<file path="src/rtl/booth_pkg.sv">
// Shared types and helpers for the sequential radix-2 Booth multiplier.
package booth_pkg;

   typedef enum logic [1:0] {
      IDLE = 2'd0,
      RUN  = 2'd1,
      DONE = 2'd2
   } state_e;

   // Iteration counter must hold 0..width (width+1 Booth steps).
   function automatic int cnt_width(input int width);
      return $clog2(width + 1);
   endfunction

endpackage

</file>
<file path="src/rtl/booth_seq_mult_if.sv">
// Operand/result handshake bundle for booth_seq_mult.
interface booth_seq_mult_if #(parameter int WIDTH = 8);
   logic                 in_valid;
   logic                 in_ready;
   logic                 in_signed;
   logic [WIDTH-1:0]     in_a;
   logic [WIDTH-1:0]     in_b;
   logic                 out_valid;
   logic                 out_ready;
   logic [2*WIDTH-1:0]   out_product;
   logic                 busy;

   // Operand source / result consumer side.
   modport master (
      output in_valid, in_signed, in_a, in_b, out_ready,
      input  in_ready, out_valid, out_product, busy
   );

   // Multiplier side.
   modport slave (
      input  in_valid, in_signed, in_a, in_b, out_ready,
      output in_ready, out_valid, out_product, busy
   );
endinterface

</file>
<file path="src/rtl/booth_step.sv">
// One radix-2 Booth iteration: add/subtract M per {Q[0], q_m1}, then
// arithmetic right shift of {A, Q, q_m1}. Purely combinational.
module booth_step #(
   parameter int WIDTH = 8
) (
   input  logic [WIDTH:0] a,
   input  logic [WIDTH:0] q,
   input  logic           q_m1,
   input  logic [WIDTH:0] m,
   output logic [WIDTH:0] a_nx,
   output logic [WIDTH:0] q_nx,
   output logic           q_m1_nx
);
   logic [WIDTH:0] sum;

   // Recode the bit pair, then shift with A's MSB replicated.
   always_comb begin
      sum = a;
      case ({q[0], q_m1})
         2'b10:   sum = a - m;
         2'b01:   sum = a + m;
         default: sum = a;
      endcase
      {a_nx, q_nx, q_m1_nx} = {sum[WIDTH], sum, q};
   end
endmodule

</file>
<file path="src/rtl/booth_seq_mult.sv">
// Sequential radix-2 Booth multiplier, WIDTH+1 iterations per operation on
// operands extended by one bit so both signed and unsigned results are exact.
module booth_seq_mult
   import booth_pkg::*;
#(
   parameter int WIDTH = 8
) (
   input  logic            clk,
   input  logic            rst,
   booth_seq_mult_if.slave bus
);
   localparam int CW = cnt_width(WIDTH);
   localparam logic [1:0] S_IDLE = IDLE;
   localparam logic [1:0] S_RUN  = RUN;
   localparam logic [1:0] S_DONE = DONE;

   logic [1:0]         state;
   logic               rst_q;
   logic [WIDTH:0]     m_r, a_r, q_r;
   logic               qm1_r;
   logic [CW-1:0]      cnt;
   logic [2*WIDTH-1:0] prod;

   logic [WIDTH:0]     a_nx, q_nx;
   logic               qm1_nx;
   logic [2*WIDTH-1:0] prod_nx;
   logic               accept;

   booth_step #(.WIDTH(WIDTH)) u_step (
      .a       (a_r),
      .q       (q_r),
      .q_m1    (qm1_r),
      .m       (m_r),
      .a_nx    (a_nx),
      .q_nx    (q_nx),
      .q_m1_nx (qm1_nx)
   );

   // Low 2*WIDTH bits of the post-step {A, Q}; the top two bits are redundant sign.
   assign prod_nx = {a_nx[WIDTH-2:0], q_nx};
   assign accept  = bus.in_valid && bus.in_ready;

   // Registered copy of reset keeps in_ready low during reset without a comb path from rst.
   always_ff @(posedge clk) begin
      rst_q <= rst;
   end

   // FSM, operand capture, iteration and result load.
   always_ff @(posedge clk) begin
      if (rst) begin
         state <= S_IDLE;
         m_r   <= '0;
         a_r   <= '0;
         q_r   <= '0;
         qm1_r <= 1'b0;
         cnt   <= '0;
         prod  <= '0;
      end else begin
         case (state)
            S_IDLE: if (accept) begin
               m_r   <= {bus.in_signed & bus.in_a[WIDTH-1], bus.in_a};
               q_r   <= {bus.in_signed & bus.in_b[WIDTH-1], bus.in_b};
               a_r   <= '0;
               qm1_r <= 1'b0;
               cnt   <= '0;
               state <= S_RUN;
            end
            S_RUN: begin
               a_r   <= a_nx;
               q_r   <= q_nx;
               qm1_r <= qm1_nx;
               cnt   <= cnt + 1'b1;
               if (cnt == CW'(WIDTH)) begin
                  prod  <= prod_nx;
                  state <= S_DONE;
               end
            end
            S_DONE: if (bus.out_ready) state <= S_IDLE;
            default: state <= S_IDLE;
         endcase
      end
   end

   assign bus.in_ready    = (state == S_IDLE) && !rst_q;
   assign bus.out_valid   = (state == S_DONE);
   assign bus.busy        = (state == S_RUN) || (state == S_DONE);
   assign bus.out_product = prod;
endmodule
</file>
<file path="src/flat_wrapper.sv">
// flat-port wrapper written by rule: the top's interface ports become plain ports
module booth_seq_mult_flat import booth_pkg::*;
#(
   parameter int WIDTH = 8
)
  (clk, rst, bus_in_valid, bus_in_signed, bus_in_a, bus_in_b, bus_out_ready, bus_in_ready, bus_out_valid, bus_out_product, bus_busy);
  booth_seq_mult_if #(.WIDTH(WIDTH)) bus_i ();
  input  logic clk;
  input  logic rst;
  input wire logic [$bits(bus_i.in_valid)-1:0] bus_in_valid;
  input wire logic [$bits(bus_i.in_signed)-1:0] bus_in_signed;
  input wire logic [$bits(bus_i.in_a)-1:0] bus_in_a;
  input wire logic [$bits(bus_i.in_b)-1:0] bus_in_b;
  input wire logic [$bits(bus_i.out_ready)-1:0] bus_out_ready;
  output wire logic [$bits(bus_i.in_ready)-1:0] bus_in_ready;
  output wire logic [$bits(bus_i.out_valid)-1:0] bus_out_valid;
  output wire logic [$bits(bus_i.out_product)-1:0] bus_out_product;
  output wire logic [$bits(bus_i.busy)-1:0] bus_busy;
  assign bus_i.in_valid = bus_in_valid;
  assign bus_i.in_signed = bus_in_signed;
  assign bus_i.in_a = bus_in_a;
  assign bus_i.in_b = bus_in_b;
  assign bus_i.out_ready = bus_out_ready;
  assign bus_in_ready = bus_i.in_ready;
  assign bus_out_valid = bus_i.out_valid;
  assign bus_out_product = bus_i.out_product;
  assign bus_busy = bus_i.busy;
  booth_seq_mult #(.WIDTH(WIDTH)) u_core (.clk(clk), .rst(rst), .bus(bus_i));
endmodule
</file>
<file path="config.mk">
export PLATFORM = asap7
export DESIGN_NAME = booth_seq_mult_flat
export DESIGN_NICKNAME = d
export VERILOG_FILES = /design/src/rtl/booth_pkg.sv /design/src/rtl/booth_seq_mult_if.sv /design/src/rtl/booth_step.sv /design/src/rtl/booth_seq_mult.sv /design/src/flat_wrapper.sv
export SDC_FILE = /design/constraint.sdc
export NUM_CORES = 1
export LEC_CHECK = 0
export BUFFER_PORTS_ARGS = -buffer_cell BUFx4_ASAP7_75t_R
export CAP_MARGIN = 20
export CORE_MARGIN = 1.5
export CORE_UTILIZATION = 25
export CORNER = WC
export CTS_BUF_LIST = BUFx2_ASAP7_75t_R BUFx4_ASAP7_75t_R BUFx8_ASAP7_75t_R
export CTS_CLUSTER_SIZE = 14
export DETAILED_ROUTE_END_ITERATION = 12
export SYNTH_ARGS = -nofsm -noshare
export SYNTH_HDL_FRONTEND = slang
export SYNTH_SLANG_ARGS = --single-unit
</file>
<file path="constraint.sdc">
# times in ps, capacitances in fF
create_clock -name clk -period 920 [get_ports clk]
set_clock_uncertainty 20 [all_clocks]
set_input_delay 46 -clock clk [delete_from_list [all_inputs] [get_ports clk]]
set_output_delay 46 -clock clk [all_outputs]
set_load 1 [all_outputs]
</file>
<file path="asap7_excerpts/config.mk">
# Some lines of asap7/config.mk
# A value set with ?= is a default, which the design's own settings replace.
export DONT_USE_CELLS          = *x1p*_ASAP7* *xp*_ASAP7*
export DONT_USE_CELLS          += SDF* ICG*
export MIN_ROUTING_LAYER       ?= M2
export MIN_CLK_ROUTING_LAYER   ?= M4
export MAX_ROUTING_LAYER       ?= M7
</file>
<file path="asap7_excerpts/tech.lef">
# Some lines of asap7/lef/asap7_tech_1x_201209.lef
LAYER M1
  TYPE ROUTING ;
  DIRECTION VERTICAL ;
  PITCH 0.036 ;
  WIDTH 0.018 ;
END M1
LAYER M2
  TYPE ROUTING ;
  DIRECTION HORIZONTAL ;
  WIDTH 0.018 ;
  PITCH 0.045 0.036 ;
END M2
LAYER M3
  TYPE ROUTING ;
  DIRECTION VERTICAL ;
  PITCH 0.036 ;
  WIDTH 0.018 ;
END M3
LAYER M4
  TYPE ROUTING ;
  DIRECTION HORIZONTAL ;
  PITCH 0.048 ;
  WIDTH 0.024 ;
END M4
LAYER M5
  TYPE ROUTING ;
  DIRECTION VERTICAL ;
  PITCH 0.048 ;
  WIDTH 0.024 ;
END M5
LAYER M6
  TYPE ROUTING ;
  DIRECTION HORIZONTAL ;
  PITCH 0.064 ;
  WIDTH 0.032 ;
END M6
LAYER M7
  TYPE ROUTING ;
  DIRECTION VERTICAL ;
  PITCH 0.064 ;
  WIDTH 0.032 ;
  TYPE ROUTING ;
  DIRECTION VERTICAL ;
END M7
# Some lines of asap7/lef/asap7sc7p5t_28_R_1x_220121a.lef
SITE asap7sc7p5t
  CLASS CORE ;
  SIZE 0.054 BY 0.270 ;
END asap7sc7p5t
</file>
<file path="asap7_excerpts/setRC.tcl">
# Some lines of asap7/setRC.tcl
# kohm/um and fF/um, for estimates until the routed wires are extracted.
set_layer_rc -layer M2 -resistance 4.62311E-02 -capacitance 1.84542E-01
set_layer_rc -layer M3 -resistance 3.63251E-02 -capacitance 1.53955E-01
set_layer_rc -layer M4 -resistance 2.03083E-02 -capacitance 1.89434E-01
set_layer_rc -layer M5 -resistance 1.93005E-02 -capacitance 1.71593E-01
set_layer_rc -layer M6 -resistance 1.18619E-02 -capacitance 1.76146E-01
set_layer_rc -layer M7 -resistance 1.25311E-02 -capacitance 1.47030E-01
set_wire_rc -signal -resistance 3.23151E-02 -capacitance 1.73323E-01
set_wire_rc -clock -resistance 5.13971E-02 -capacitance 1.44549E-01
</file>
<file path="asap7_excerpts/cells.lib">
/* Parts of the Liberty data used for synthesis and timing (excerpt, values as in the source). It
   holds, for a selection of cell families, the type with the most instances after synthesis of the
   first run. It also covers part of the worst setup path after synthesis of the first run. Some of
   that path's arcs have their delay table, in full. Where several tables fit an arc's edges, the
   slowest sets its delay; tables that set no delay on this path are left out. Units and nominal
   conditions, the same in each file, are given once. Other cells, attributes and tables are
   omitted. */
/* asap7/lib/NLDM/asap7sc7p5t_INVBUF_RVT_SS_nldm_220122.lib.gz */
library (asap7sc7p5t_INVBUF_RVT_SS_nldm_211120) {
  delay_model : table_lookup;
  capacitive_load_unit (1,ff);
  leakage_power_unit : "1pW";
  time_unit : "1ps";
  voltage_unit : "1V";
  input_threshold_pct_fall : 50;
  input_threshold_pct_rise : 50;
  nom_temperature : 100;
  nom_voltage : 0.63;
  output_threshold_pct_fall : 50;
  output_threshold_pct_rise : 50;
  slew_lower_threshold_pct_fall : 10;
  slew_lower_threshold_pct_rise : 10;
  slew_upper_threshold_pct_fall : 90;
  slew_upper_threshold_pct_rise : 90;
  operating_conditions (PVT_0P63V_100C) {
    process : 1;
    temperature : 100;
    voltage : 0.63;
  }
  lu_table_template (delay_template_7x7_x1) {
    variable_1 : input_net_transition;
    variable_2 : total_output_net_capacitance;
  }
  cell (BUFx2_ASAP7_75t_R) {
    area : 0.0729;
    leakage_power () {
      value : 1885.9;
    }
    pin (Y) {
      direction : output;
      function : "A";
      max_capacitance : 92.16;
    }
    pin (A) {
      direction : input;
      capacitance : 0.5065;
    }
  }
  cell (INVx3_ASAP7_75t_R) {
    area : 0.0729;
    pin (Y) {
      direction : output;
      function : "!A";
      max_capacitance : 92.16;
      timing () {
        related_pin : "A";
        timing_sense : negative_unate;
        timing_type : combinational;
        cell_fall (delay_template_7x7_x1) {
          index_1 ("5, 10, 20, 40, 80, 160, 320");
          index_2 ("1.44, 2.88, 5.76, 11.52, 23.04, 46.08, 92.16");
          values ( \
            "6.6227, 9.01092, 13.7301, 23.0647, 41.7038, 78.8235, 153.192", \
            "8.48408, 10.7849, 15.5199, 24.868, 43.4394, 80.6075, 154.987", \
            "11.2209, 14.3869, 19.3142, 28.6378, 47.1749, 84.3335, 158.761", \
            "14.9617, 19.5175, 26.2252, 36.3408, 54.9979, 92.0915, 166.119", \
            "19.9924, 26.2912, 36.0137, 49.9321, 70.5074, 107.595, 181.751", \
            "26.8484, 35.6306, 49.2485, 68.9588, 97.2567, 138.824, 212.603", \
            "35.8842, 48.1267, 66.9776, 94.812, 134.175, 191.672, 275.878" \
          );
        }
      }
    }
    pin (A) {
      direction : input;
      capacitance : 1.64217;
    }
  }
}
/* asap7/lib/NLDM/asap7sc7p5t_OA_RVT_SS_nldm_211120.lib.gz */
library (asap7sc7p5t_OA_RVT_SS_nldm_211120) {
  cell (OA211x2_ASAP7_75t_R) {
    area : 0.11664;
    leakage_power () {
      value : 2244.72;
    }
    pin (Y) {
      direction : output;
      function : "(A1 * B * C) + (A2 * B * C)";
      max_capacitance : 92.16;
    }
    pin (A1) {
      direction : input;
      capacitance : 0.452518;
    }
    pin (A2) {
      direction : input;
      capacitance : 0.481403;
    }
    pin (B) {
      direction : input;
      capacitance : 0.364942;
    }
    pin (C) {
      direction : input;
      capacitance : 0.375156;
    }
  }
}
/* asap7/lib/NLDM/asap7sc7p5t_SEQ_RVT_SS_nldm_220123.lib */
library (asap7sc7p5t_SEQ_RVT_SS_nldm_220123) {
  cell (DFFHQNx1_ASAP7_75t_R) {
    area : 0.2916;
    leakage_power () {
      value : 3148.24;
    }
    pin (QN) {
      direction : output;
      function : "IQN";
      max_capacitance : 46.08;
    }
    pin (CLK) {
      direction : input;
      capacitance : 0.446638;
    }
    pin (D) {
      direction : input;
      capacitance : 0.524726;
    }
    ff (IQN,IQNN) {
      clocked_on : "CLK";
      next_state : "!D";
    }
  }
}
/* asap7/lib/NLDM/asap7sc7p5t_SIMPLE_RVT_SS_nldm_211120.lib.gz */
library (asap7sc7p5t_SIMPLE_RVT_SS_nldm_211120) {
  lu_table_template (delay_template_7x7_x1) {
    variable_1 : input_net_transition;
    variable_2 : total_output_net_capacitance;
  }
  cell (FAx1_ASAP7_75t_R) {
    area : 0.20412;
    pin (CON) {
      direction : output;
      function : "(!A * !B) + (!A * !CI) + (!B * !CI)";
      max_capacitance : 46.08;
      timing () {
        related_pin : "B";
        timing_sense : negative_unate;
        timing_type : combinational;
        when : "(A * !CI)";
        cell_fall (delay_template_7x7_x1) {
          index_1 ("5, 10, 20, 40, 80, 160, 320");
          index_2 ("0.72, 1.44, 2.88, 5.76, 11.52, 23.04, 46.08");
          values ( \
            "22.4588, 28.977, 41.7953, 67.0222, 117.273, 217.673, 418.166", \
            "23.9344, 30.4979, 43.3284, 68.6762, 118.922, 219.25, 419.822", \
            "27.1778, 33.797, 46.5615, 71.9122, 122.16, 222.552, 423.086", \
            "33.8558, 40.5601, 53.4669, 78.4952, 128.978, 229.143, 429.598", \
            "44.6751, 53.2477, 67.4254, 92.7212, 143.199, 243.476, 443.28", \
            "59.0728, 70.7241, 89.9489, 120.46, 170.88, 270.943, 471.08", \
            "78.7214, 94.3985, 120.007, 161.553, 225.56, 325.76, 524.964" \
          );
        }
      }
    }
    pin (SN) {
      direction : output;
      function : "(A * B * !CI) + (A * !B * CI) + (!A * B * CI) + (!A * !B * !CI)";
      max_capacitance : 46.08;
    }
    pin (A) {
      direction : input;
      capacitance : 1.68142;
    }
    pin (B) {
      direction : input;
      capacitance : 1.83977;
    }
    pin (CI) {
      direction : input;
      capacitance : 1.3961;
    }
  }
  cell (NAND2x1_ASAP7_75t_R) {
    area : 0.08748;
    leakage_power () {
      value : 1019.9;
    }
    pin (Y) {
      direction : output;
      function : "(!A) + (!B)";
      max_capacitance : 46.08;
    }
    pin (A) {
      direction : input;
      capacitance : 0.924899;
    }
    pin (B) {
      direction : input;
      capacitance : 0.924444;
    }
  }
  cell (XOR2x2_ASAP7_75t_R) {
    area : 0.16038;
    pin (Y) {
      direction : output;
      function : "(A * !B) + (!A * B)";
      max_capacitance : 92.16;
      timing () {
        related_pin : "B";
        timing_sense : negative_unate;
        timing_type : combinational;
        when : "A";
        cell_rise (delay_template_7x7_x1) {
          index_1 ("5, 10, 20, 40, 80, 160, 320");
          index_2 ("1.44, 2.88, 5.76, 11.52, 23.04, 46.08, 92.16");
          values ( \
            "48.0497, 54.0224, 64.3337, 83.3886, 120.534, 194.388, 341.919", \
            "49.7618, 55.7399, 66.0487, 85.1053, 122.241, 196.098, 343.629", \
            "53.2917, 59.2748, 69.5745, 88.6406, 125.774, 199.636, 347.158", \
            "59.9333, 65.8999, 76.2168, 95.2754, 132.416, 206.286, 353.81", \
            "69.838, 75.7896, 86.1243, 105.15, 142.285, 216.159, 363.678", \
            "83.8464, 89.8655, 100.182, 119.226, 156.364, 230.307, 377.755", \
            "102.934, 108.948, 119.326, 138.453, 175.631, 249.431, 397.015" \
          );
        }
      }
    }
    pin (A) {
      direction : input;
      capacitance : 0.847255;
    }
    pin (B) {
      direction : input;
      capacitance : 0.901156;
    }
  }
}
</file>
* The excerpt's cells in the synthesized netlist of the first run
Cells by type:
- DFFHQNx1 | count 50, area 14.580 µm²
- BUFx2 | count 44, area 3.208 µm²
- NAND2x1 | count 38, area 3.324 µm²
- OA211x2 | count 34, area 3.966 µm²
- XOR2x2 | count 4, area 0.642 µm²
- FAx1 | count 2, area 0.408 µm²
- INVx3 | count 1, area 0.073 µm²
- other types (26) | count 168, area 16.971 µm²
- all cells | count 341, area 43.171 µm²

* Slew, load and delay along the worst setup path after synthesis of the first run
No wires, ideal clock.
Start of the path: kind register to register, clock arrival at the launching flip-flop 0.0 ps
Arc by arc:
- DFFHQNx1 | arc CLK to QN, transitions rise to rise, input transition 0.0 ps, fanout 4, load capacitance 4.37 fF, cell delay 98.1 ps, arrival at the output 98.1 ps
- INVx3 | arc A to Y, transitions rise to fall, input transition 78.6 ps, fanout 7, load capacitance 2.93 fF, cell delay 26.2 ps, arrival at the output 124.4 ps
- AO21x1 | arc A1 to Y, transitions fall to fall, input transition 28.2 ps, fanout 1, load capacitance 0.89 fF, cell delay 37.5 ps, arrival at the output 161.9 ps
- XOR2x2 | arc B to Y, transitions fall to rise, input transition 17.2 ps, fanout 1, load capacitance 1.84 fF, cell delay 54.0 ps, arrival at the output 215.8 ps
- FAx1 | arc B to CON, transitions rise to fall, input transition 23.3 ps, fanout 3, load capacitance 2.37 fF, cell delay 43.2 ps, arrival at the output 259.0 ps
- FAx1 | arc CI to CON, transitions fall to rise, input transition 64.3 ps, fanout 2, load capacitance 1.48 fF, cell delay 55.7 ps, arrival at the output 314.7 ps
- INVx1 | arc A to Y, transitions rise to fall, input transition 81.7 ps, fanout 1, load capacitance 1.05 fF, cell delay 28.1 ps, arrival at the output 342.8 ps
- MAJx2 | arc B to Y, transitions fall to fall, input transition 29.8 ps, fanout 1, load capacitance 0.88 fF, cell delay 48.3 ps, arrival at the output 391.1 ps
- MAJx2 | arc C to Y, transitions fall to fall, input transition 17.6 ps, fanout 2, load capacitance 1.77 fF, cell delay 46.1 ps, arrival at the output 437.2 ps
- MAJx2 | arc C to Y, transitions fall to fall, input transition 21.6 ps, fanout 3, load capacitance 2.15 fF, cell delay 48.7 ps, arrival at the output 485.9 ps
- OR4x1 | arc D to Y, transitions fall to fall, input transition 23.6 ps, fanout 1, load capacitance 0.42 fF, cell delay 57.7 ps, arrival at the output 543.6 ps
- AND5x1 | arc B to Y, transitions fall to fall, input transition 19.3 ps, fanout 2, load capacitance 0.81 fF, cell delay 35.3 ps, arrival at the output 578.9 ps
- AO32x1 | arc A3 to Y, transitions fall to fall, input transition 15.2 ps, fanout 1, load capacitance 0.59 fF, cell delay 46.3 ps, arrival at the output 625.2 ps
- BUFx3 | arc A to Y, transitions fall to fall, input transition 17.7 ps, fanout 1, load capacitance 0.52 fF, cell delay 27.1 ps, arrival at the output 652.3 ps
End of the path: arrival 652.3 ps, data required time 891.8 ps, setup slack 239.5 ps

==> results of run 1 <==
[Yosys cell counts]
master    instances
OR4x1             5
AO32x1            6
OA33x2            1
DFFHQNx1         50
XNOR2x1           2
OA21x2            7
AOI21x1           2
INVx3             1
OR5x1             1
XNOR2x2          14
MAJx2             4
FAx1              2
AOI211x1          9
OA22x2            1
OR3x1             7
INVx1            28
NAND2x1          38
OR2x2             5
AO22x1            4
XOR2x2            4
BUFx3             2
AND2x2           18
AO21x1           13
BUFx2            44
OA222x2           1
AND3x1           11
OAI22x1           4
OAI21x1           3
AND5x1            2
AO221x1           2
OA211x2          34
AND4x1            2
NOR2x1           14
[state kept, by name, summed over array words and instances (netlist names)]
signal / cells
u_core.bus.out_product: 16
u_core.state: 2
u_core.a_r: 8
u_core.m_r: 9
u_core.cnt: 4
u_core.q_r: 9
u_core.qm1_r: 1
u_core.rst_q: 1
[layout make-up]
type | instances | area (um^2)
Multi-Input combinational cell | 216 | 23.9
Fill cell | 785 | 122
Inverter | 29 | 1.30
Tap cell | 96 | 2.80
Timing Repair Buffer | 52 | 4.93
Clock buffer | 5 | 0.510
Sequential cell | 50 | 14.6
Clock inverter | 2 | 0.175
[per-layer routing]
metal  up-vias  global-route usage [%]
M1        1172                       -
M4          38                    1.20
M6           0                       0
M2        1570                    8.56
M3         124                    8.69
M5           0                    1.70
M7           -                       0
[through the flow]
step | power, mW | worst slack, ps | utilization [%] | hold WS (ps)
floorplan | 0.0853 | 240 | - | 9.98
global placement | 0.0887 | 250 | 27.5 | 73.9
detailed placement | 0.0889 | 242 | 27.5 | 73.4
CTS | 0.114 | 234 | 28.3 | 0.645
global route | 0.117 | 211 | 28.3 | 4.18
finish | 0.113 | 233 | 28.3 | 8.69
[logic make-up (layout without fill, tap and decap cells)]
family          count (synthesis)  count (layout)  share of synthesized area [%]
flops                          50              50                           33.8
buf+inv                        75              88                           10.8
compound gates                 87              87                           24.4
fa+ha+maj                       6               6                           2.16
xor+xnor                       20              20                           7.50
simple gates                  103             103                           21.3
[worst max-delay path by stage]
stage | startpoint | endpoint | slack (ps)
floorplan | u_core.qm1_r | u_core.a_r[6] | 240
global placement | u_core.qm1_r | u_core.a_r[6] | 250
detailed placement | u_core.q_r[0] | u_core.a_r[6] | 242
CTS | u_core.qm1_r | u_core.a_r[6] | 234
global route | u_core.qm1_r | u_core.a_r[6] | 211
finish | u_core.qm1_r | u_core.a_r[6] | 233
[report_power, final]
group	internal [mW]	total, mW	switching (mW)
Sequential	0.0532	0.0562	0.00292
Combinational	0.0161	0.0313	0.0147
Clock	0.00870	0.0256	0.0168
Total	0.0780	0.113	0.0345
[critical path: cells and delay by family (launching register included)]
kind | cells | cell delay, ps
fa+ha+maj | 5 | 255
buf+inv | 2 | 58
xor+xnor | 1 | 56
flops | 1 | 114
compound gates | 2 | 86
simple gates | 2 | 95
==> summary.md, run 1 <==
| Metric | Value |
|---|---|
| Status | `complete, no violations` |
| Congestion Overflow GR | `0` |
| Count of final setup violators | `0` |
| Via count | `2904` |
| Core area | `170 um^2` |
| Final Hold Viols | `0` |
| Crit end category | `register` |
| Antenna cells | `0` |
| Critical path startpoint category | `register` |
| CTS Sinks | `50` |
| Area contributors post-synth | `DFFHQNx1 34%, OA211x2 9.2%, NAND2x1 7.7%` |
| Post-DP HPWL | `621 um` |
| Share of layout cells above drive strength 1 | `42.1%` |
| Hold path depth | `3` |
| Vias per Instance | `6.45` |
| Nets | `377` |
| CTS tree | `done` |
| Cts hold-fix bufs | `10` |
| Tmin final | `687 ps` |
| Post-Place Cell Area | `46.7 um^2` |
| Commonest non-fill, non-tap cells in the layout | `50 x DFFHQNx1, 44 x BUFx4, 38 x NAND2x1` |
| CTS Buffer Depth | `2` |
| Period utilisation layout | `74.6%` |
| Yosys top cell area share | `33.8%` |
| Post_cts resized | `0` |
| First-pass iteration count of the detailed router | `4` |
| Largest net degree at the start of global routing | `37` |
| CP arrival | `751 ps` |
| Final TNS setup | `0 ps` |
| Number of port buffers | `39` |
| Critical path's slowest cell | `DFFHQNx1` |
| R2r startpoint | `u_core.qm1_r` |
| RSZ-0062 raised after global routing | `false` |
| Cell Count, Final, Fillers Out | `450` |
| Layout area overhead | `11.7%` |
| Final non-filler cell area | `48.2 um^2` |
| Critical path class | `reg2reg` |
| Syn Std Cell Area | `43.2 um^2` |
| Max_cap viols | `0` |
| Max H-tree Level | `2` |
| Worst Hold Class | `in2reg` |
| Critical path required time | `984 ps` |
| Routed wl M3 | `455 um` |
| Gr usage total | `4.16%` |
| Top Ports | `40` |
| Worst Hold Endpoint | `u_core.m_r[8]` |
| Flop2flop setup slack | `233 ps` |
| Worst-path clk slew | `43 ps` |
| M2 Wirelength | `324 um` |
| Commonest non-fill, non-tap cell in the layout | `DFFHQNx1` |
| Vias in the first global route | `2820` |
| Synthesized instance count | `341` |
| Worst R2R End | `u_core.a_r[6]` |
| Routed Antenna Nets | `0` |
| First-pass GRT wire length | `1.41 mm` |
| Leak pwr | `609 nW` |
| Setup bufs post-CTS | `0` |
| Avg WL per Cell | `1.94 um` |
| Min-delay src | `bus_in_signed` |
| CP peak stage delay | `114 ps` |
| Register area share after synthesis | `33.8%` |
| Num CTS Buffers | `5` |
| Die ar. | `261 um^2` |
| Tightest Pin Transition | `232 ps` |
| Largest area contributor in the netlist | `DFFHQNx1` |
| Total length of routed wires | `872 um` |
| DR iter-0 viols | `76` |
| Placed cell count | `432` |
| Root buf cell | `BUFx4` |
| Max-slew violations | `0` |
| Max transition margin | `27.5%` |
| FF+latch count, synth | `50` |
| Drt drc | `0` |
| Synthesized area per cell | `0.127 um^2` |
| Worst vdd rail ir drop | `0.649 mV` |
| Die W | `16.1 um` |
| Unique masters post-synth | `33` |
| Worst-path fanout max | `7` |
| Fmax | `1.46 GHz` |
| Max layer used | `M5` |
| Initial Util | `25.4%` |
| Worst skew pair latency | `86 ps` |
| Yosys warning total | `1` |
| Pwr dens | `2350 mW/mm^2` |
| Depth of the most critical reg-to-reg path | `12` |
| # rows | `48` |
| Crit path cell chain | `INVx3 > AO21x1 > XOR2x2 > FAx1 > FAx1 > INVx1 > MAJx2 > MAJx2 > MAJx2 > OR4x1 > AND5x1 > AO32x1` |
| Cell mode on critical path | `MAJx2` |
| Die Y | `16.1 um` |
| M4 WL post-DR | `52 um` |
| Mapped Nets | `364` |
| Gpl congestion | `0.513` |
Note: power is estimated with default switching activity, not from simulation.
==> run 2: changes to the inputs <==
clock period = 590 ps   (was 920 ps; I/O delays follow)
==> run 2 against run 1 <==
Die area unchanged. Largest cell class unchanged. Cell count up 5.8%. Critical endpoint is now u_core.a_r[5]. Sequential power up 54%. Critical path depth up 1. The flow now finishes with violations (setup timing).
==> summary.md, run 2 (synthesis results as in run 1) <==
| Metric | Value |
|---|---|
| Max_cap viols | `0 (unchanged)` |
| Commonest non-fill, non-tap cell in the layout | `DFFHQNx1` |
| First-pass iteration count of the detailed router | `4 (unchanged)` |
| Num CTS Buffers | `5 (unchanged)` |
| Max transition margin | `27.8% (+0.31 points)` |
| Congestion Overflow GR | `0 (unchanged)` |
| Vias per Instance | `6.35 (-1.6%)` |
| Status | `complete, but fails checks` |
| Leak pwr | `642 nW (+5.5%)` |
| Die ar. | `261 um^2 (unchanged)` |
| Hold_ws | `7.52 ps (-1.17 ps)` |
| Top Ports | `40 (unchanged)` |
| Tmin final | `642 ps (-44.3 ps)` |
| Final worst setup slack | `-52.4 ps (-286 ps)` |
| Placed cell count | `447 (+3.5%)` |
| Count of final setup violators | `9 (+9)` |
| Final Hold Viols | `0 (unchanged)` |
| Max reg flops | `16 (unchanged)` |
| Multi-input logic area | `23.9 um^2 (unchanged)` |
| Worst-path fanout max | `4 (-3)` |
| Avg WL per Cell | `1.79 um (-7.4%)` |
| Pwr dens | `3580 mW/mm^2 (+53%)` |
| Die Y | `16.1 um (unchanged)` |
| CTS tree | `done` |
| Worst vdd rail ir drop | `1.02 mV (+58%)` |
| Post-DP HPWL | `647 um (+4.1%)` |
| Max-slew violations | `0 (unchanged)` |
| Gr usage total | `4.04% (-0.12 points)` |
| Core area | `170 um^2 (unchanged)` |
| RSZ-0062 raised after global routing | `true` |
| CTS Sinks | `50 (unchanged)` |
| Tot Pwr | `0.180 mW (+59%)` |
| CP arrival | `706 ps (-44 ps)` |
| Critical path startpoint category | `register` |
| Via count | `3023 (+4.1%)` |
| Worst-path clk slew | `42 ps (about the same)` |
| Crit end category | `register` |
| Worst Hold Class | `in2reg` |
| Commonest non-fill, non-tap cells in the layout | `50 x DFFHQNx1, 44 x BUFx4, 38 x NAND2x1` |
| First-pass GRT wire length | `1.39 mm (-1.5%)` |
| Period utilisation layout | `109% (+34 points)` |
| Cell mode on critical path | `OA21x2` |
| Antenna cells | `0 (unchanged)` |
| Crit-path leading delay family | `compound AO/OA/AOI/OAI gates` |
| Drt drc | `0 (unchanged)` |
| Critical path required time | `654 ps (-330 ps)` |
| Fmax | `1.56 GHz (+6.9%)` |
| Flop2flop setup slack | `-52 ps (-286 ps)` |
| Tightest Pin Transition | `231 ps (-0.987 ps)` |
| Nets | `403 (+6.9%)` |
| Layout area overhead | `16.4%` |
| Routed Antenna Nets | `0 (unchanged)` |
| CTS Buffer Depth | `2 (unchanged)` |
| Worst skew pair latency | `85 ps (about the same)` |
| Initial Util | `25.4% (unchanged)` |
| Post_cts resized | `0 (unchanged)` |
| DR iter-0 viols | `78 (+2.6%)` |
| Gpl congestion | `0.507 (-1.2%)` |
| Largest net degree at the start of global routing | `26 (-30%)` |
| Total length of routed wires | `854 um (-2.1%)` |
| Vias in the first global route | `2960 (+5.0%)` |
| Failing checks | `setup timing` |
| Die W | `16.1 um (unchanged)` |
| Root buf cell | `BUFx4` |
| CP Buf/Inv Count | `1 (-1)` |
| Cell Count, Final, Fillers Out | `476 (+5.8%)` |
| Number of port buffers | `39 (unchanged)` |
| Max H-tree Level | `2 (unchanged)` |
| Crit path cell chain | `INVx3 > AO21x1 > XOR2x2 > FAx1 > OR2x2 > NAND2x1 > NOR2x1 > OA33x2 > OA21x2 > OA21x2 > XNOR2x1 > OA211x2 > AO221x1` |
| Critical path's slowest cell | `DFFHQNx1` |
| Critical path class | `reg2reg` |
| CP peak stage delay | `96 ps (-19 ps)` |
| Share of layout cells above drive strength 1 | `46.1% (+4.0 points)` |
| FF/Latch Area | `14.6 um^2 (unchanged)` |
| # rows | `48 (unchanged)` |
| Filler cells | `778 (-0.89%)` |
-- run 2: changes by cell type in the layout (fill, tap and decap cells not counted), sizes merged --
cell and change:
BUF +26
-- run 2: final timing paths --
path	depth (start not counted)	endpoint	start
worst max register to register	13	u_core.a_r[5]	u_core.qm1_r
worst min register to register	1	u_core.q_r[2]	u_core.q_r[2]
worst max-delay path	13	u_core.a_r[5]	u_core.qm1_r
worst min-delay path	3	u_core.m_r[6]	bus_in_a[6]
-- run 2: what timing repair did --
action	in CTS	in global routing
hold buffers	20	1
setup buffers	0	1
endpoints found under the setup margin	9	9
hold endpoints to repair	22	1
pin swaps	2	14
-- run 2: area by class of cell --
| class | count | share of cell area, % |
|---|---|---|
| Clock buffer | 5 | 1.02 |
| Clock inverter | 2 | 0.348 |
| Tap cell | 96 | 5.57 |
| Timing Repair Buffer | 78 | 13.9 |
| Inverter | 29 | 2.58 |
| Sequential cell | 50 | 29.0 |
| Multi-Input combinational cell | 216 | 47.6 |
-- run 2: worst min-delay path, delay by kind of cell --
kind	cells	cell delay (ps)
buffers and inverters	2	60
AOI/OAI and AO/OA	1	47
-- run 2: per-layer routing --
layer,wire (um),track usage (%),vias up
M1,-,-,1223
M2,331,8.65,1636
M3,429,8.30,132
M4,55,0.971,32
M5,39,1.67,0
M6,0,0,0
M7,0,0,-
-- run 2: report_power, final --
part | internal, mW | switching (mW)
registers | 0.0829 | 0.00365
clock network | 0.0136 | 0.0260
logic | 0.0287 | 0.0245
-- run 2: stage by stage --
step	utilization (%)	setup TNS, ps	instance area [um^2]	setup WS, ps
5_1_grt	29.5	-575	50.2	-76.7
4_1_cts	29.5	-379	50.1	-52.6
3_5_place_dp	28.2	-352	48.0	-50.4
2_1_floorplan	-	-593	43.2	-89.8
6_report	29.5	-370	50.2	-52.4
3_3_place_gp	28.2	-306	48.0	-44.0
==> run 3: changes to the inputs <==
CORE_UTILIZATION = 45   (was 25)
CTS_BUF_LIST = not set   (was BUFx2_ASAP7_75t_R BUFx4_ASAP7_75t_R BUFx8_ASAP7_75t_R)
PLACE_DENSITY = 0.68   (was not set)
==> run 3 against run 2 <==
The run still ends with setup timing unresolved. Clock power about the same. Sequential power hardly changed. Largest power group unchanged. Global-route usage is 2.1 points higher. Combinational power increased by 3.7%. Register-to-register slack better by 4 ps. Count of clock-buffer cells in the layout rose by 2. Hold slack worse by 0.68 ps. Cell area grew 0.58%. Sequential share of layout area is 0.17 points lower. Routed wire length fell by 1.9%. Highest routed layer unchanged.
==> summary.md, run 3 (synthesis results as in run 1) <==
| Metric | Value |
|---|---|
| Routed wl M3 | `425 um (-0.93%)` |
| Cell mode on critical path | `OA21x2` |
| Worst Hold Endpoint | `u_core.m_r[8]` |
| Avg WL per Cell | `1.81 um (+0.66%)` |
| Max_cap viols | `0 (unchanged)` |
| Max transition margin | `27.7% (-0.11 points)` |
| # rows | `35 (-27%)` |
| Cell Count, Final, Fillers Out | `464 (-2.5%)` |
| Die ar. | `164 um^2 (-37%)` |
| Max-slew violations | `0 (unchanged)` |
| Max reg flops | `16 (unchanged)` |
| Final TNS setup | `-348 ps (+21.7 ps)` |
| Critical path's slowest cell | `DFFHQNx1` |
| First-pass iteration count of the detailed router | `4 (unchanged)` |
| Initial Util | `46.7% (+21 points)` |
| Pre-CTS WS | `-45.8 ps (+4.52 ps)` |
| Crit path from | `u_core.qm1_r` |
| Number of port buffers | `39 (unchanged)` |
| Share of layout cells above drive strength 1 | `48.2% (+2.2 points)` |
| Gpl congestion | `0.533 (+5.3%)` |
| Final Hold Viols | `0 (unchanged)` |
| Drt drc | `0 (unchanged)` |
| Status | `complete, but fails checks` |
| Hold path depth | `4 (+1)` |
| Pwr dens | `3610 mW/mm^2 (+0.61%)` |
| Total length of routed wires | `838 um (-1.9%)` |
| Worst-path clk slew | `74 ps (+32 ps)` |
| Failing checks | `setup timing` |
| First-pass GRT wire length | `1.35 mm (-2.4%)` |
| Critical path startpoint category | `register` |
| Hold_ws | `6.84 ps (-0.681 ps)` |
| Commonest non-fill, non-tap cells in the layout | `54 x BUFx2, 50 x DFFHQNx1, 39 x BUFx4` |
| Count of final setup violators | `9 (unchanged)` |
| Post-DP HPWL | `585 um (-9.5%)` |
| Tot Pwr | `0.182 mW (+1.2%)` |
| Die W | `12.8 um (-21%)` |
| Antenna cells | `0 (unchanged)` |
| Critical path required time | `661 ps (+7 ps)` |
| Commonest non-fill, non-tap cell in the layout | `BUFx2` |
| Final worst setup slack | `-48.4 ps (+3.93 ps)` |
| CTS tree | `done` |
| Routed Antenna Nets | `0 (unchanged)` |
| CTS Buffer Depth | `2 (unchanged)` |
| Crit end category | `register` |
| Tmin final | `638 ps (-3.93 ps)` |
| Worst R2R End | `u_core.a_r[5]` |
| M4 WL post-DR | `58 um (+5.5%)` |
| Tightest Pin Transition | `231 ps (+0.345 ps)` |
| Worst-path fanout max | `4 (unchanged)` |
| Max H-tree Level | `2 (unchanged)` |
| Fmax | `1.57 GHz (+0.62%)` |
| Die Y | `12.8 um (-21%)` |
| Crit path cell chain | `INVx3 > AO21x1 > XOR2x2 > FAx1 > OR2x2 > NAND2x1 > NOR2x1 > OA33x2 > OA21x2 > OA21x2 > XNOR2x1 > OA211x2 > AO221x1` |
| Top Ports | `40 (unchanged)` |
| Worst skew pair latency | `89 ps (+3 ps)` |
| Layout area overhead | `17.1%` |
| Vias in the first global route | `3011 (+1.7%)` |
| CP arrival | `710 ps (+3 ps)` |
| CTS Sinks | `50 (unchanged)` |
| RSZ-0062 raised after global routing | `true` |
| Largest net degree at the start of global routing | `26 (unchanged)` |
| Vias per Instance | `6.71 (+5.6%)` |
| Min-delay src | `bus_in_signed` |
| Depth of the most critical reg-to-reg path | `13 (unchanged)` |
| Num CTS Buffers | `5 (unchanged)` |
| Worst Hold Class | `in2reg` |
| R2r startpoint | `u_core.qm1_r` |
| Nets | `416 (+3.2%)` |
| Gr usage total | `6.18% (+2.1 points)` |
| M2 Wirelength | `327 um (-1.2%)` |
| DR iter-0 viols | `99 (+27%)` |
| CP peak stage delay | `105 ps (+9 ps)` |
| Period utilisation layout | `108% (-0.67 points)` |
| Max layer used | `M5` |
| Setup bufs post-CTS | `0 (unchanged)` |
| Core area | `92.4 um^2 (-46%)` |
| Root buf cell | `BUFx2` |
| Placed cell count | `424 (-5.1%)` |
| Congestion Overflow GR | `0 (unchanged)` |
| Critical path class | `reg2reg` |
| Worst vdd rail ir drop | `1.32 mV (+29%)` |
| Via count | `3112 (+2.9%)` |
| Flop2flop setup slack | `-48 ps (+4 ps)` |
| Leak pwr | `658 nW (+2.5%)` |
[run 3: through the flow]
| stage | instance area [um^2] | util, % |
|---|---|---|
| after floorplan | 43.2 | - |
| after global placement | 47.4 | 51.3 |
| after detailed placement | 47.4 | 51.3 |
| after CTS | 50.3 | 54.5 |
| after global routing | 50.5 | 54.7 |
| final | 50.5 | 54.7 |
[run 3: layer usage]
layer  vias up  GRT usage, %
M1        1251             -
M2        1690          13.7
M3         139          12.8
M4          32          1.72
M5           0          1.64
M6           0             0
M7           -             0
[run 3: power by group]
part           internal [mW]  switching (mW)  total [mW]  leakage (nW)
clock                 0.0127          0.0270      0.0397          10.3
combinational         0.0300          0.0252      0.0557           517
sequential            0.0831         0.00363      0.0869           131
[run 3: worst max-delay path by stage]
stage and end:
2_1_floorplan u_core.a_r[6], 3_3_place_gp u_core.bus.out_product[14], 3_5_place_dp u_core.a_r[5], 4_1_cts u_core.a_r[5], 5_1_grt u_core.a_r[5], 6_report u_core.a_r[5]
[run 3: what timing repair did]
action | 4_1_cts | 5_1_grt
endpoints found under the setup margin | 9 | 11
pin swaps | 8 | 8
hold buffers | 30 | 2
gates resized for setup | 0 | 3
endpoints found under the hold margin | 25 | 2
[run 3: worst max-delay path: cells and delay by family (launching register included)]
family | cells | cell delay [ps]
compound gates | 6 | 280
xor+xnor | 2 | 89
fa+ha+maj | 1 | 42
buf+inv | 1 | 15
flops | 1 | 105
simple gates | 3 | 90
[run 3: final cells by class]
type,instances,area (um^2)
Fill cell,509,41.8
Tap cell,70,2.04
Clock buffer,7,0.598
Inverter,29,1.30
Timing Repair Buffer,91,7.93
Clock inverter,1,0.102
Sequential cell,50,14.6
Multi-Input combinational cell,216,24.0
